File: src/rtl/pi_cmd_queue.sv
// Pi-facing command queue: collects Pi register writes into bus requests,
// buffers them in a small FIFO and hands them one at a time to the bus engine.
module pi_cmd_queue #(
    parameter int DEPTH = 4,
    parameter int LVL_W = $clog2(DEPTH) + 1
) (
    input  logic             SYSCLK,
    input  logic             nRESET,
    input  logic [2:0]       PI_A,
    input  logic             PI_WR,
    input  logic [15:0]      PI_DATA_IN,
    output logic             REQ_VALID,
    input  logic             REQ_READY,
    output logic [23:0]      REQ_ADDR,
    output logic [1:0]       REQ_SIZE,
    output logic             REQ_READ,
    output logic [2:0]       REQ_FC,
    output logic [31:0]      REQ_WDATA,
    input  logic             RSP_VALID,
    input  logic [31:0]      RSP_RDATA,
    output logic [31:0]      RD_DATA,
    output logic [LVL_W-1:0] Q_LEVEL,
    output logic             Q_FULL,
    output logic             BUSY,
    output logic             OVERFLOW
);
    localparam int PTR_W = $clog2(DEPTH);

    typedef struct packed {
        logic [23:0] addr;
        logic [1:0]  size;
        logic        read;
        logic [2:0]  fc;
        logic [31:0] wdata;
    } entry_t;

    typedef enum logic [1:0] {IDLE, OFFER, WAIT_RSP} state_t;

    logic             wr_meta_q, wr_sync_q, wr_prev_q;
    logic [15:0]      data_lo_q, data_lo_d;
    logic [15:0]      data_hi_q, data_hi_d;
    logic [15:0]      addr_lo_q, addr_lo_d;
    logic [PTR_W-1:0] wr_ptr_q, wr_ptr_d;
    logic [PTR_W-1:0] rd_ptr_q, rd_ptr_d;
    logic [LVL_W-1:0] level_q, level_d;
    state_t           state_q, state_d;
    logic             req_valid_q, req_valid_d;
    entry_t           head_q, head_d;
    logic             rd_flag_q, rd_flag_d;
    logic [31:0]      rd_data_q, rd_data_d;
    logic             overflow_q, overflow_d;

    entry_t           mem [DEPTH];

    logic             commit, push_req, push_ok, pop, full;
    entry_t           new_entry;
    logic             unused_pi_bits;

    assign unused_pi_bits = ^PI_DATA_IN[15:14];

    always_comb begin
        commit    = wr_prev_q & ~wr_sync_q;
        push_req  = commit && (PI_A == 3'd3);
        pop       = (state_q == OFFER) && REQ_READY;
        full      = (level_q == LVL_W'(DEPTH));
        // A pop on the same edge frees the slot the push needs.
        push_ok   = push_req && (!full || pop);
        new_entry = '{addr:  {PI_DATA_IN[7:0], addr_lo_q},
                      size:  PI_DATA_IN[9:8],
                      read:  PI_DATA_IN[10],
                      fc:    PI_DATA_IN[13:11],
                      wdata: {data_hi_q, data_lo_q}};

        data_lo_d   = data_lo_q;
        data_hi_d   = data_hi_q;
        addr_lo_d   = addr_lo_q;
        wr_ptr_d    = wr_ptr_q;
        rd_ptr_d    = rd_ptr_q;
        level_d     = level_q;
        state_d     = state_q;
        head_d      = head_q;
        rd_flag_d   = rd_flag_q;
        rd_data_d   = rd_data_q;
        overflow_d  = overflow_q;

        if (commit) begin
            case (PI_A)
                3'd0:    data_lo_d  = PI_DATA_IN;
                3'd1:    data_hi_d  = PI_DATA_IN;
                3'd2:    addr_lo_d  = PI_DATA_IN;
                3'd4:    overflow_d = 1'b0;
                default: ;
            endcase
        end
        if (push_req && !push_ok) begin
            overflow_d = 1'b1;
        end

        if (push_ok) begin
            wr_ptr_d = wr_ptr_q + PTR_W'(1);
        end
        if (pop) begin
            rd_ptr_d = rd_ptr_q + PTR_W'(1);
        end
        case ({push_ok, pop})
            2'b10:   level_d = level_q + LVL_W'(1);
            2'b01:   level_d = level_q - LVL_W'(1);
            default: ;
        endcase

        case (state_q)
            IDLE: begin
                if (level_q != '0) begin
                    state_d = OFFER;
                    head_d  = mem[rd_ptr_q];
                end
            end
            OFFER: begin
                if (pop) begin
                    state_d   = WAIT_RSP;
                    rd_flag_d = head_q.read;
                end
            end
            WAIT_RSP: begin
                if (RSP_VALID) begin
                    if (rd_flag_q) begin
                        rd_data_d = RSP_RDATA;
                    end
                    if (level_d != '0) begin
                        state_d = OFFER;
                        // Empty queue plus a same-edge push: head comes straight from the write port.
                        head_d  = (level_q == '0) ? new_entry : mem[rd_ptr_q];
                    end else begin
                        state_d = IDLE;
                    end
                end
            end
            default: state_d = IDLE;
        endcase

        req_valid_d = (state_d == OFFER);
    end

    always_ff @(posedge SYSCLK) begin
        if (push_ok) begin
            mem[wr_ptr_q] <= new_entry;
        end
    end

    always_ff @(posedge SYSCLK or negedge nRESET) begin
        if (!nRESET) begin
            wr_meta_q   <= 1'b1;
            wr_sync_q   <= 1'b1;
            wr_prev_q   <= 1'b1;
            data_lo_q   <= '0;
            data_hi_q   <= '0;
            addr_lo_q   <= '0;
            wr_ptr_q    <= '0;
            rd_ptr_q    <= '0;
            level_q     <= '0;
            state_q     <= IDLE;
            req_valid_q <= 1'b0;
            head_q      <= '0;
            rd_flag_q   <= 1'b0;
            rd_data_q   <= '0;
            overflow_q  <= 1'b0;
        end else begin
            wr_meta_q   <= PI_WR;
            wr_sync_q   <= wr_meta_q;
            wr_prev_q   <= wr_sync_q;
            data_lo_q   <= data_lo_d;
            data_hi_q   <= data_hi_d;
            addr_lo_q   <= addr_lo_d;
            wr_ptr_q    <= wr_ptr_d;
            rd_ptr_q    <= rd_ptr_d;
            level_q     <= level_d;
            state_q     <= state_d;
            req_valid_q <= req_valid_d;
            head_q      <= head_d;
            rd_flag_q   <= rd_flag_d;
            rd_data_q   <= rd_data_d;
            overflow_q  <= overflow_d;
        end
    end

    assign REQ_VALID = req_valid_q;
    assign REQ_ADDR  = head_q.addr;
    assign REQ_SIZE  = head_q.size;
    assign REQ_READ  = head_q.read;
    assign REQ_FC    = head_q.fc;
    assign REQ_WDATA = head_q.wdata;
    assign RD_DATA   = rd_data_q;
    assign Q_LEVEL   = level_q;
    assign Q_FULL    = (level_q == LVL_W'(DEPTH));
    assign BUSY      = (state_q != IDLE) || (level_q != '0);
    assign OVERFLOW  = overflow_q;
endmodule

File: config.mk
export PLATFORM = ihp-sg13g2
export DESIGN_NAME = pi_cmd_queue
export DESIGN_NICKNAME = d
export VERILOG_FILES = /design/src/rtl/pi_cmd_queue.sv
export SDC_FILE = /design/constraint.sdc
export NUM_CORES = 1
export LEC_CHECK = 0
export ABC_CLOCK_PERIOD_IN_PS = 1540
export BUFFER_PORTS_ARGS = -buffer_cell sg13g2_buf_4
export CAP_MARGIN = 20
export CELL_PAD_IN_SITES_DETAIL_PLACEMENT = 1
export CELL_PAD_IN_SITES_GLOBAL_PLACEMENT = 2
export CORE_UTILIZATION = 47
export CTS_BUF_LIST = sg13g2_buf_8
export DETAILED_ROUTE_END_ITERATION = 6
export PLACE_DENSITY = 0.92
export SETUP_SLACK_MARGIN = 0.5
export SKIP_LAST_GASP = 1
export SLEW_MARGIN = 20
export SYNTH_ARGS = -nofsm -noshare
export SYNTH_HDL_FRONTEND = slang
export SYNTH_SLANG_ARGS = --single-unit
File: constraint.sdc
create_clock -name SYSCLK -period 1.54 [get_ports SYSCLK]
set_input_delay 0.231 -clock SYSCLK [delete_from_list [all_inputs] [get_ports SYSCLK]]
set_output_delay 0.231 -clock SYSCLK [all_outputs]
set_load 0.01 [all_outputs]
Word-level counts from Yosys, hierarchy flattened
Memory sizes are Yosys's and may differ from the RTL's.
Index checks and enable logic that the tools add are counted.
{"block": "word_totals", "latch_bits": 0, "wordCells": 79, "output_inout_bits": 101, "mem_count": 1, "mem_bits_rw": 248, "mem_bits_ro": 0, "input_bits": 56, "register_bits": 157}
{"name": "mem", "words": 4, "word_bits": 62, "rd": 1, "rd_ports_with_merged_regs": 0, "write_ports": 1, "line_no": "53", "text": "entry_t mem [DEPTH];"}
{"block": "op_classes", "n_eq_ne": 13, "n_bitwise": 2, "n_lt_le_gt_ge": 0, "n_addsub": 4, "reduce_logical": 24, "n_shift": 0, "multipliers": 0, "mux": 16, "div_mod_pow": 0}
{"operator": "$mux W62", "count": 4}
{"operator": "$pmux W62 S2", "count": 1}
{"operator": "$reduce_and A2 Y1", "count": 5}
{"operator": "$reduce_bool A2 Y1", "count": 4}
{"operator": "$eq A2 B1 Y1 const B", "count": 3}
{"operator": "$eq A3 B2 Y1 const B", "count": 2}
{"operator": "$eq A3 B3 Y1 const B", "count": 2}
{"operator": "$logic_not A3 Y1", "count": 2}
{"operator": "$mux W1", "count": 6}
{"operator": "$mux W2", "count": 3}
{"operator": "$ne A2 B2 Y1 const B", "count": 3}
{"operator": "$pmux W2 S3", "count": 1}
{"operator": "$pmux W3 S2", "count": 1}
{"operator": "$reduce_bool A3 Y1", "count": 2}
{"operator": "$add A2 B1 Y2 const B", "count": 2}
{"operator": "$eq A2 B2 Y1 const B", "count": 2}
{"operator": "$logic_and A1 B1 Y1", "count": 4}
{"operator": "$reduce_and A4 Y1", "count": 1}
{"operator": "$add A3 B1 Y3 const B", "count": 1}
{"operator": "$eq A3 B1 Y1 const B", "count": 1}
{"operator": "$reduce_and A3 Y1", "count": 1}
{"operator": "$sub A3 B1 Y3 const B", "count": 1}
{"operator": "$logic_not A1 Y1", "count": 2}
{"operator": "$logic_not A2 Y1", "count": 1}
{"operator": "other kinds (3)", "count": 4}

Depth between registers and ports, before layout
Gate-level depths: netlist (run 1).
{"block": "logic_depth", "word_depth": 11, "mapped_depth": 9, "mapped_depth_nobuf": 5}

Least setup slack after synthesis (run 1)
OpenSTA, ideal clock, no wires.
{"block": "synth_path", "path_type": "flip-flop to flip-flop", "from": "register, netlist name REQ_VALID", "to": "register head_q (netlist bit REQ_READ)", "arrival_time_ns": 1.199, "stages_incl_launch_ff": 10, "path_slack_ns": 0.220, "required_ns": 1.418, "path_cell_list": "dfrbpq_1 -> buf_8 -> nand3b_1 -> buf_4 -> xnor2_1 -> and4_1 -> nor4_2 -> buf_8 -> buf_16 -> mux2_1"}
{"item": "to (signal assigned)", "line_no": "163", "text": "head_q <= '0;"}
{"item": "to (signal assigned)", "line_no": "179", "text": "head_q <= head_d;"}
{"item": "to (decl)", "line_no": "48", "text": "entry_t head_q, head_d;"}

Worst setup path after layout (run 1)
{"block": "layout_path", "from": "register wr_sync_q", "to": "memory mem[3][35] (netlist bit)"}
{"block": "layout_between", "elab_chain_len": 6}
{"item": "from (decl)", "line_no": "39", "text": "logic wr_meta_q, wr_sync_q, wr_prev_q;"}
{"item": "from (signal assigned)", "line_no": "169", "text": "wr_sync_q <= wr_meta_q;"}
{"item": "$not A1 Y1", "line_no": "62", "text": "commit = wr_prev_q & ~wr_sync_q;"}
{"item": "$and A1 B1 Y1", "line_no": "62"}
{"item": "$logic_and A1 B1 Y1", "line_no": "63", "text": "push_req = commit && (PI_A == 3'd3);"}
{"item": "$logic_and A1 B1 Y1", "line_no": "67", "text": "push_ok = push_req && (!full || pop);"}
{"item": "$mux W1", "line_no": "145", "text": "if (push_ok) begin"}
{"item": "$mux W1 (not written as such)", "line_no": "146", "text": "mem[wr_ptr_q] <= new_entry;"}
{"item": "to (decl)", "line_no": "53"}
No other way between the ends.

==> reports/metrics.csv, run 1 <==
metric;value;unit
timing.final.crit_share;98.8;%
routed_wl;72.7;mm
numPortBuffers;156;
fin_hold_ws;0.0533;ns
wl_metal4;2.36;mm
power.switching;0.00749;W
gp_congestion;0.483;
wl_metal3;29.6;mm
route.detailed.drc;0;
numCtsBuffers;60;
leakage;1920;nW
ys_warn_count;1;
dp_hpwl;44.8;mm
synth.distinct_cells;32;
antenna_cells;0;
tap-cell-count;0;
grt_use_total;9.70;%
outcome;finished, final reports clean;
netlist_area;0.0326;mm^2
stdcell_count;1676;
fin_util;60.8;%
grt-ovfl-total;0;
routedWlPerCell;43.4;um
top_layer;Metal5;
synth_ff_type;dfrbpq_1;
final_cell_mix;mux2_1 (453), dfrbpq_1 (399), tiehi (248), buf_4 (167), buf_8 (103);
synth.area.top_cells;dfrbpq_1 (61%), mux2_1 (25%), mux4_1 (7.2%);
worstMarginPinSlew;0.295;ns
die_x;299;um
p_sw_share;21.2;%
clk_pin_slew;0.04;ns
max_cap_viol_count;0;
synthCells;1074;
skew;0.0165;ns
metal2Wirelength;40.7;mm
syn_area_per_cell;30.4;um^2
critPathKind;reg -> reg;
comb_power_share;27.6;%
clockBufferDepth;3;
path_max_fanout;7;
clk_root_buffer_cell;buf_8;
hp-class;in -> reg;
cts_tree;built;
fanout_violations;0;
io_pins;157;
antenna_found_initial;0;
drt_iter0_markers;526;
ys_seq_elements;404;
power_density;847;mW/mm^2
p_seq_share;55.9;%
ir_drop;0.00998;V
cp_data_arrival_time;1.71;ns
grt_setup_unrepaired;true;
setup_viol;0;
viasPerCell;6.51;
critical_path_required;1.73;ns
row_count;69;
syn2layout_area_growth;27.8;%
power.total;0.0353;W
drive_gt1_share;23.6;%
fin_crit;1.52;ns
clockPowerShare;16.5;%
grt_max_degree;9;
die_y;299;um
yosys.area.top_type;dfrbpq_1;
insertion_delay;0.32;ns
start_kind;register;
drtPass1Iterations;4;
drtAntennaViolNets;0;
cts_htree_levels;3;
final_common_cell;mux2_1;
synth_seq_area_share;60.6;%
dr_total_vias;10900;
dieArea;0.0891;mm^2
netlist.area_leader.share;60.6;%
layout.nets;1728;
drv_slew;0;
grt_pass1_vias;11800;
start_util;47.6;%
dp_cells;1543;
p_int;0.0278;W
end_kind;register;
max_freq;657;MHz
hold_viol;0;
core;0.0686;mm^2
slew_headroom;88.2;%
cts_sinks;404;
grt_pass1_wl;99.1;mm
## synthesized netlist by cell type (3+ instances only)
| cell type | instances |
|---|---|
| nor2_1 | 3 |
| buf_8 | 23 |
| buf_2 | 14 |
| mux4_1 | 62 |
| nand2b_1 | 5 |
| and2_1 | 5 |
| nand2_1 | 4 |
| inv_1 | 5 |
| buf_1 | 27 |
| o21ai_1 | 7 |
| nor3_1 | 4 |
| dfrbpq_1 | 404 |
| buf_4 | 12 |
| a21oi_1 | 4 |
| mux2_1 | 453 |
| xnor2_1 | 8 |
| nand4_1 | 3 |
| buf_16 | 12 |
## state kept, by name, indices dropped and copies added, names as in the netlist, 3 cells and up
name,flops
addr_lo_q,16
data_hi_q,16
REQ_WDATA,32
REQ_FC,3
mem,248
Q_LEVEL,3
data_lo_q,16
REQ_ADDR,24
RD_DATA,32
## path summary, 6_finish.rpt
path                                          start                       end  slack, ns  cells past startpoint
worst max-delay path            wr_sync_q$_DFF_PN1_      mem[3][35]$_DFFE_PP_       0.02                      9
worst min-delay path                          PI_WR       wr_meta_q$_DFF_PN1_       0.05                      2
worst max register to register  wr_sync_q$_DFF_PN1_      mem[3][35]$_DFFE_PP_       0.02                      9
worst min register to register  wr_meta_q$_DFF_PN1_       wr_sync_q$_DFF_PN1_       0.21                      0
max in group asynchronous                    nRESET  REQ_ADDR[23]$_DFFE_PN0P_       0.80                      3
min in group asynchronous                    nRESET   RD_DATA[30]$_DFFE_PN0P_       0.30                      2
## timing repair
action / in CTS / in global routing
hold buffers: 0 / 0
pin swaps: 14 / 6
setup buffers: 48 / 19
endpoints found under the setup margin: 394 / 399
gates resized for setup: 186 / 58
## routing by layer
metal / track usage, % / vias to the layer above
Metal4: 0.196 / 6
Metal1: - / 5294
Metal3: 14.8 / 199
Metal5: 0 / -
Metal2: 24.8 / 5410
## power groups by stage
stage | clock network (W) | logic [W] | registers, W
finish | 0.00584 | 0.00974 | 0.0197
global route | 0.00621 | 0.0103 | 0.0200
CTS | 0.00572 | 0.00923 | 0.0196
detailed placement | 0 | 0.00836 | 0.0197
global placement | 0 | 0.00820 | 0.0196
floorplan | 0 | 0.00593 | 0.0193
## critical path: stages, from the launching register on
cell and delay, ns:
dfrbpq_2 0.20, nand3b_1 0.14, nor2_2 0.13, buf_2 0.14
nand4_1 0.21, buf_1 0.15, buf_1 0.09, buf_8 0.09
buf_16 0.08, mux2_1 0.16
## metrics by stage
stage	area, um^2	setup TNS, ns	setup WS (ns)
after floorplan	34500	0	0.240
after global placement	37000	-0.489	-0.0227
after detailed placement	37000	-5.02	-0.110
after CTS	41000	0	0.183
after global routing	41700	-1.40	-0.0811
final	41700	0	0.0190
## area by class of cell
cell class                 count  area (um^2)
clock buffer                  65         1530
clock inverter                 1         10.9
fill                        3583        26900
inverter                       5         29.0
multi-input combinational    576        11300
sequential                   404        19800
tie                          248         1800
timing repair buffer         377         7260
## cells by family (layout without fill, tap and decap cells)
logic type / after synthesis / count (layout) / synth area share [%]
AO/OA/AOI/OAI: 12 / 12 / 0.339
XOR/XNOR: 9 / 9 / 0.400
buffers and inverters: 93 / 448 / 4.94
flip-flops: 404 / 404 / 60.6
multiplexers: 515 / 515 / 32.4
other: 1 / 248 / 0.0222
AND/OR/NAND/NOR: 40 / 40 / 1.25
Power figures use the tool's default switching activity.
==> inputs of run 2 (changes only) <==
--- a/config.mk
+++ b/config.mk
@@ -10,10 +10,11 @@
 export CAP_MARGIN = 20
 export CELL_PAD_IN_SITES_DETAIL_PLACEMENT = 1
 export CELL_PAD_IN_SITES_GLOBAL_PLACEMENT = 2
+export CORE_MARGIN = 18
 export CORE_UTILIZATION = 47
 export CTS_BUF_LIST = sg13g2_buf_8
 export DETAILED_ROUTE_END_ITERATION = 6
-export PLACE_DENSITY = 0.92
+export PLACE_DENSITY = 0.95
 export SETUP_SLACK_MARGIN = 0.5
 export SKIP_LAST_GASP = 1
 export SLEW_MARGIN = 20
==> run 2 against run 1 <==
  * Non-clock buffer count grew 14
  * Highest routed layer unchanged
  * Combinational power increased by 4%
  * Largest cell class unchanged
  * Largest power group unchanged
  * Hold slack gained 0.014 ns
  * Routed wire length is 8.8% higher
==> reports/metrics.csv, run 2 (synthesized netlist as in run 1, its figures left out) <==
metric;value;unit;change
final_cell_mix;mux2_1 (453), dfrbpq_1 (398), tiehi (248), buf_4 (170), buf_8 (125);;was mux2_1 (453), dfrbpq_1 (399), tiehi (248), buf_4 (167), buf_8 (103)
gr-usage-metal2;26.4;%;was 24.8%
numCtsBuffers;60;;unchanged
slew_headroom;86.4;%;was 88.2%
grt_busiest_layer;Metal2;;unchanged
grt_max_degree;9;;unchanged
drtAntennaViolNets;0;;unchanged
start_util;47.6;%;unchanged
power.total;0.0358;W;was 0.0353 W
placed_cell_area;0.0369;mm^2;was 0.0370 mm^2
largest_register;mem;;unchanged
routedWlPerCell;46.8;um;was 43.4 um
setup_viol;0;;unchanged
drive_gt1_share;24.8;%;was 23.6%
cpMaxStageDelayCell;nor4_2;;was nand4_1
routed_wl;79.1;mm;was 72.7 mm
worstMarginPinSlew;0.341;ns;was 0.295 ns
layout.nets;1742;;was 1728
leakage;1880;nW;was 1920 nW
hold_viol;0;;unchanged
cp_common_cell;buf_8;;was buf_1
max_cap_viol_count;0;;unchanged
cp_data_arrival_time;1.68;ns;was 1.71 ns
cts_htree_levels;3;;unchanged
row_count;69;;unchanged
power_density;851;mW/mm^2;was 847 mW/mm^2
cts_sinks;404;;unchanged
use_metal3;15.2;%;was 14.8%
grt_use_total;10.1;%;was 9.70%
end_kind;register;;unchanged
numPortBuffers;156;;unchanged
setup_slack;0.0494;ns;was 0.0190 ns
use_metal4;0.143;%;was 0.196%
path_cells;buf_1 -> buf_8 -> buf_8 -> nor2b_2 -> nand2_1 -> nor3_2 -> nor4_2 -> buf_8 -> buf_16 -> buf_16 -> mux2_1;;was nand3b_1 -> nor2_2 -> buf_2 -> nand4_1 -> buf_1 -> buf_1 -> buf_8 -> buf_16 -> mux2_1
timing.final.crit_share;96.8;%;was 98.8%
grt_pass1_vias;12000;;was 11.8k
antenna_cells;0;;unchanged
outcome;finished, final reports clean;;unchanged
start_kind;register;;unchanged
syn2layout_area_growth;28.9;%;was 27.8%
n_fill_cell;3591;;was 3583
drt_iter0_markers;772;;was 526
die_y;300;um;was 299 um
drv_slew;0;;unchanged
insertion_delay;0.32;ns;about the same
dr_total_vias;11400;;was 10.9k
route.detailed.drc;0;;unchanged
ctsHoldBuffers;0;;unchanged
drtPass1Iterations;5;;was 4
fanout_violations;0;;unchanged
gp_congestion;0.488;;was 0.483
io_pins;157;;unchanged
critical_path_required;1.73;ns;about the same
grt_pass1_wl;103;mm;was 99.1 mm
core;0.0686;mm^2;unchanged
stdcell_area;0.0421;mm^2;was 0.0417 mm^2
dieArea;0.0897;mm^2;was 0.0891 mm^2
fin_crit;1.49;ns;was 1.52 ns
path_max_fanout;8;;was 7
clk_root_buffer_cell;buf_8;;unchanged
largest_reg_flops;248;;unchanged
dp_hpwl;45.3;mm;was 44.8 mm
antenna_found_initial;0;;unchanged
cpPeakStageDelay;0.22;ns;was 0.21 ns
max_freq;671;MHz;was 657 MHz
hp-class;in -> reg;;unchanged
critPathTopFamily;buffers and inverters;;unchanged
viasPerCell;6.74;;was 6.51
final_common_cell;mux2_1;;unchanged
cts_tree;built;;unchanged
die_x;300;um;was 299 um
critPathBufInv;6;;was 5
clk_pin_slew;0.04;ns;about the same
dpl_worst_slack;-0.0659;ns;was -0.110 ns
grt_setup_unrepaired;true;;unchanged
grt-ovfl-total;0;;unchanged
critPathKind;reg -> reg;;unchanged
ir_drop;0.00959;V;was 0.00998 V
skew;0.0167;ns;was 0.0165 ns
tap-cell-count;0;;unchanged
clockBufferDepth;3;;unchanged
[run 2: cell types whose count changed in the layout (fill, tap and decap cells not counted), sizes merged]
cell  before  now
buf      442  456
[run 2: what timing repair did]
item / 4_1_cts / 5_1_grt
setup buffers: 58 / 29
endpoints found under the setup margin: 398 / 404
pin swaps: 17 / 12
gates resized for setup: 208 / 78
hold endpoints to repair: 0 / 0
[run 2: report_power, final]
part	total (W)	switching (W)	internal (W)
sequential	0.0198	0.00157	0.0182
combinational	0.0101	0.00348	0.00658
clock	0.00593	0.00281	0.00311
[run 2: through the flow]
stage	TNS (ns)	std cells	util [%]	hold WS (ns)
floorplan	0	1321	-	0.184
global placement	0	1537	53.7	0.188
detailed placement	-1.36	1537	53.7	0.199
CTS	0	1661	59.8	0.0329
global route	-0.0674	1690	61.3	0.0460
finish	0	1690	61.3	0.0677
[run 2: path summary, 6_finish.rpt]
check,slack [ns],end,cells after the start,startpoint
setup / recovery,0.05,REQ_WDATA[25]$_DFFE_PN0P_,11,state_q[1]$_DFF_PN0_
hold / removal,0.07,wr_meta_q$_DFF_PN1_,2,PI_WR
setup reg to reg,0.05,REQ_WDATA[25]$_DFFE_PN0P_,11,state_q[1]$_DFF_PN0_
hold reg to reg,0.23,wr_sync_q$_DFF_PN1_,0,wr_meta_q$_DFF_PN1_
max in group asynchronous,0.80,REQ_FC[1]$_DFFE_PN0P_,3,nRESET
min in group asynchronous,0.26,addr_lo_q[7]$_DFFE_PN0P_,2,nRESET
[run 2: layout make-up]
| type | instances | area [um^2] | share of cell area (%) |
|---|---|---|---|
| repair buffers | 391 | 7580 | 18.0 |
| tie cells | 248 | 1800 | 4.28 |
| clock buffers | 65 | 1530 | 3.64 |
| flip-flops and latches | 404 | 19800 | 47.1 |
| inverters | 5 | 29.0 | 0.0690 |
| multi-input cells | 576 | 11300 | 26.9 |
| clock inverters | 1 | 10.9 | 0.0259 |
[run 2: worst register-to-register path, stage delays in order, from the launching register on]
cell and delay, ns:
dfrbpq_2 0.19, buf_1 0.09, buf_8 0.08, buf_8 0.07
nor2b_2 0.09, nand2_1 0.05, nor3_2 0.05, nor4_2 0.22
buf_8 0.16, buf_16 0.11, buf_16 0.08, mux2_1 0.19
[run 2: per-layer routing]
| metal | vias to the layer above | routed length [um] |
|---|---|---|
| Metal3 | 269 | 31300 |
| Metal4 | 5 | 2670 |
| Metal5 | - | 27 |
| Metal1 | 5332 | - |
| Metal2 | 5781 | 45100 |
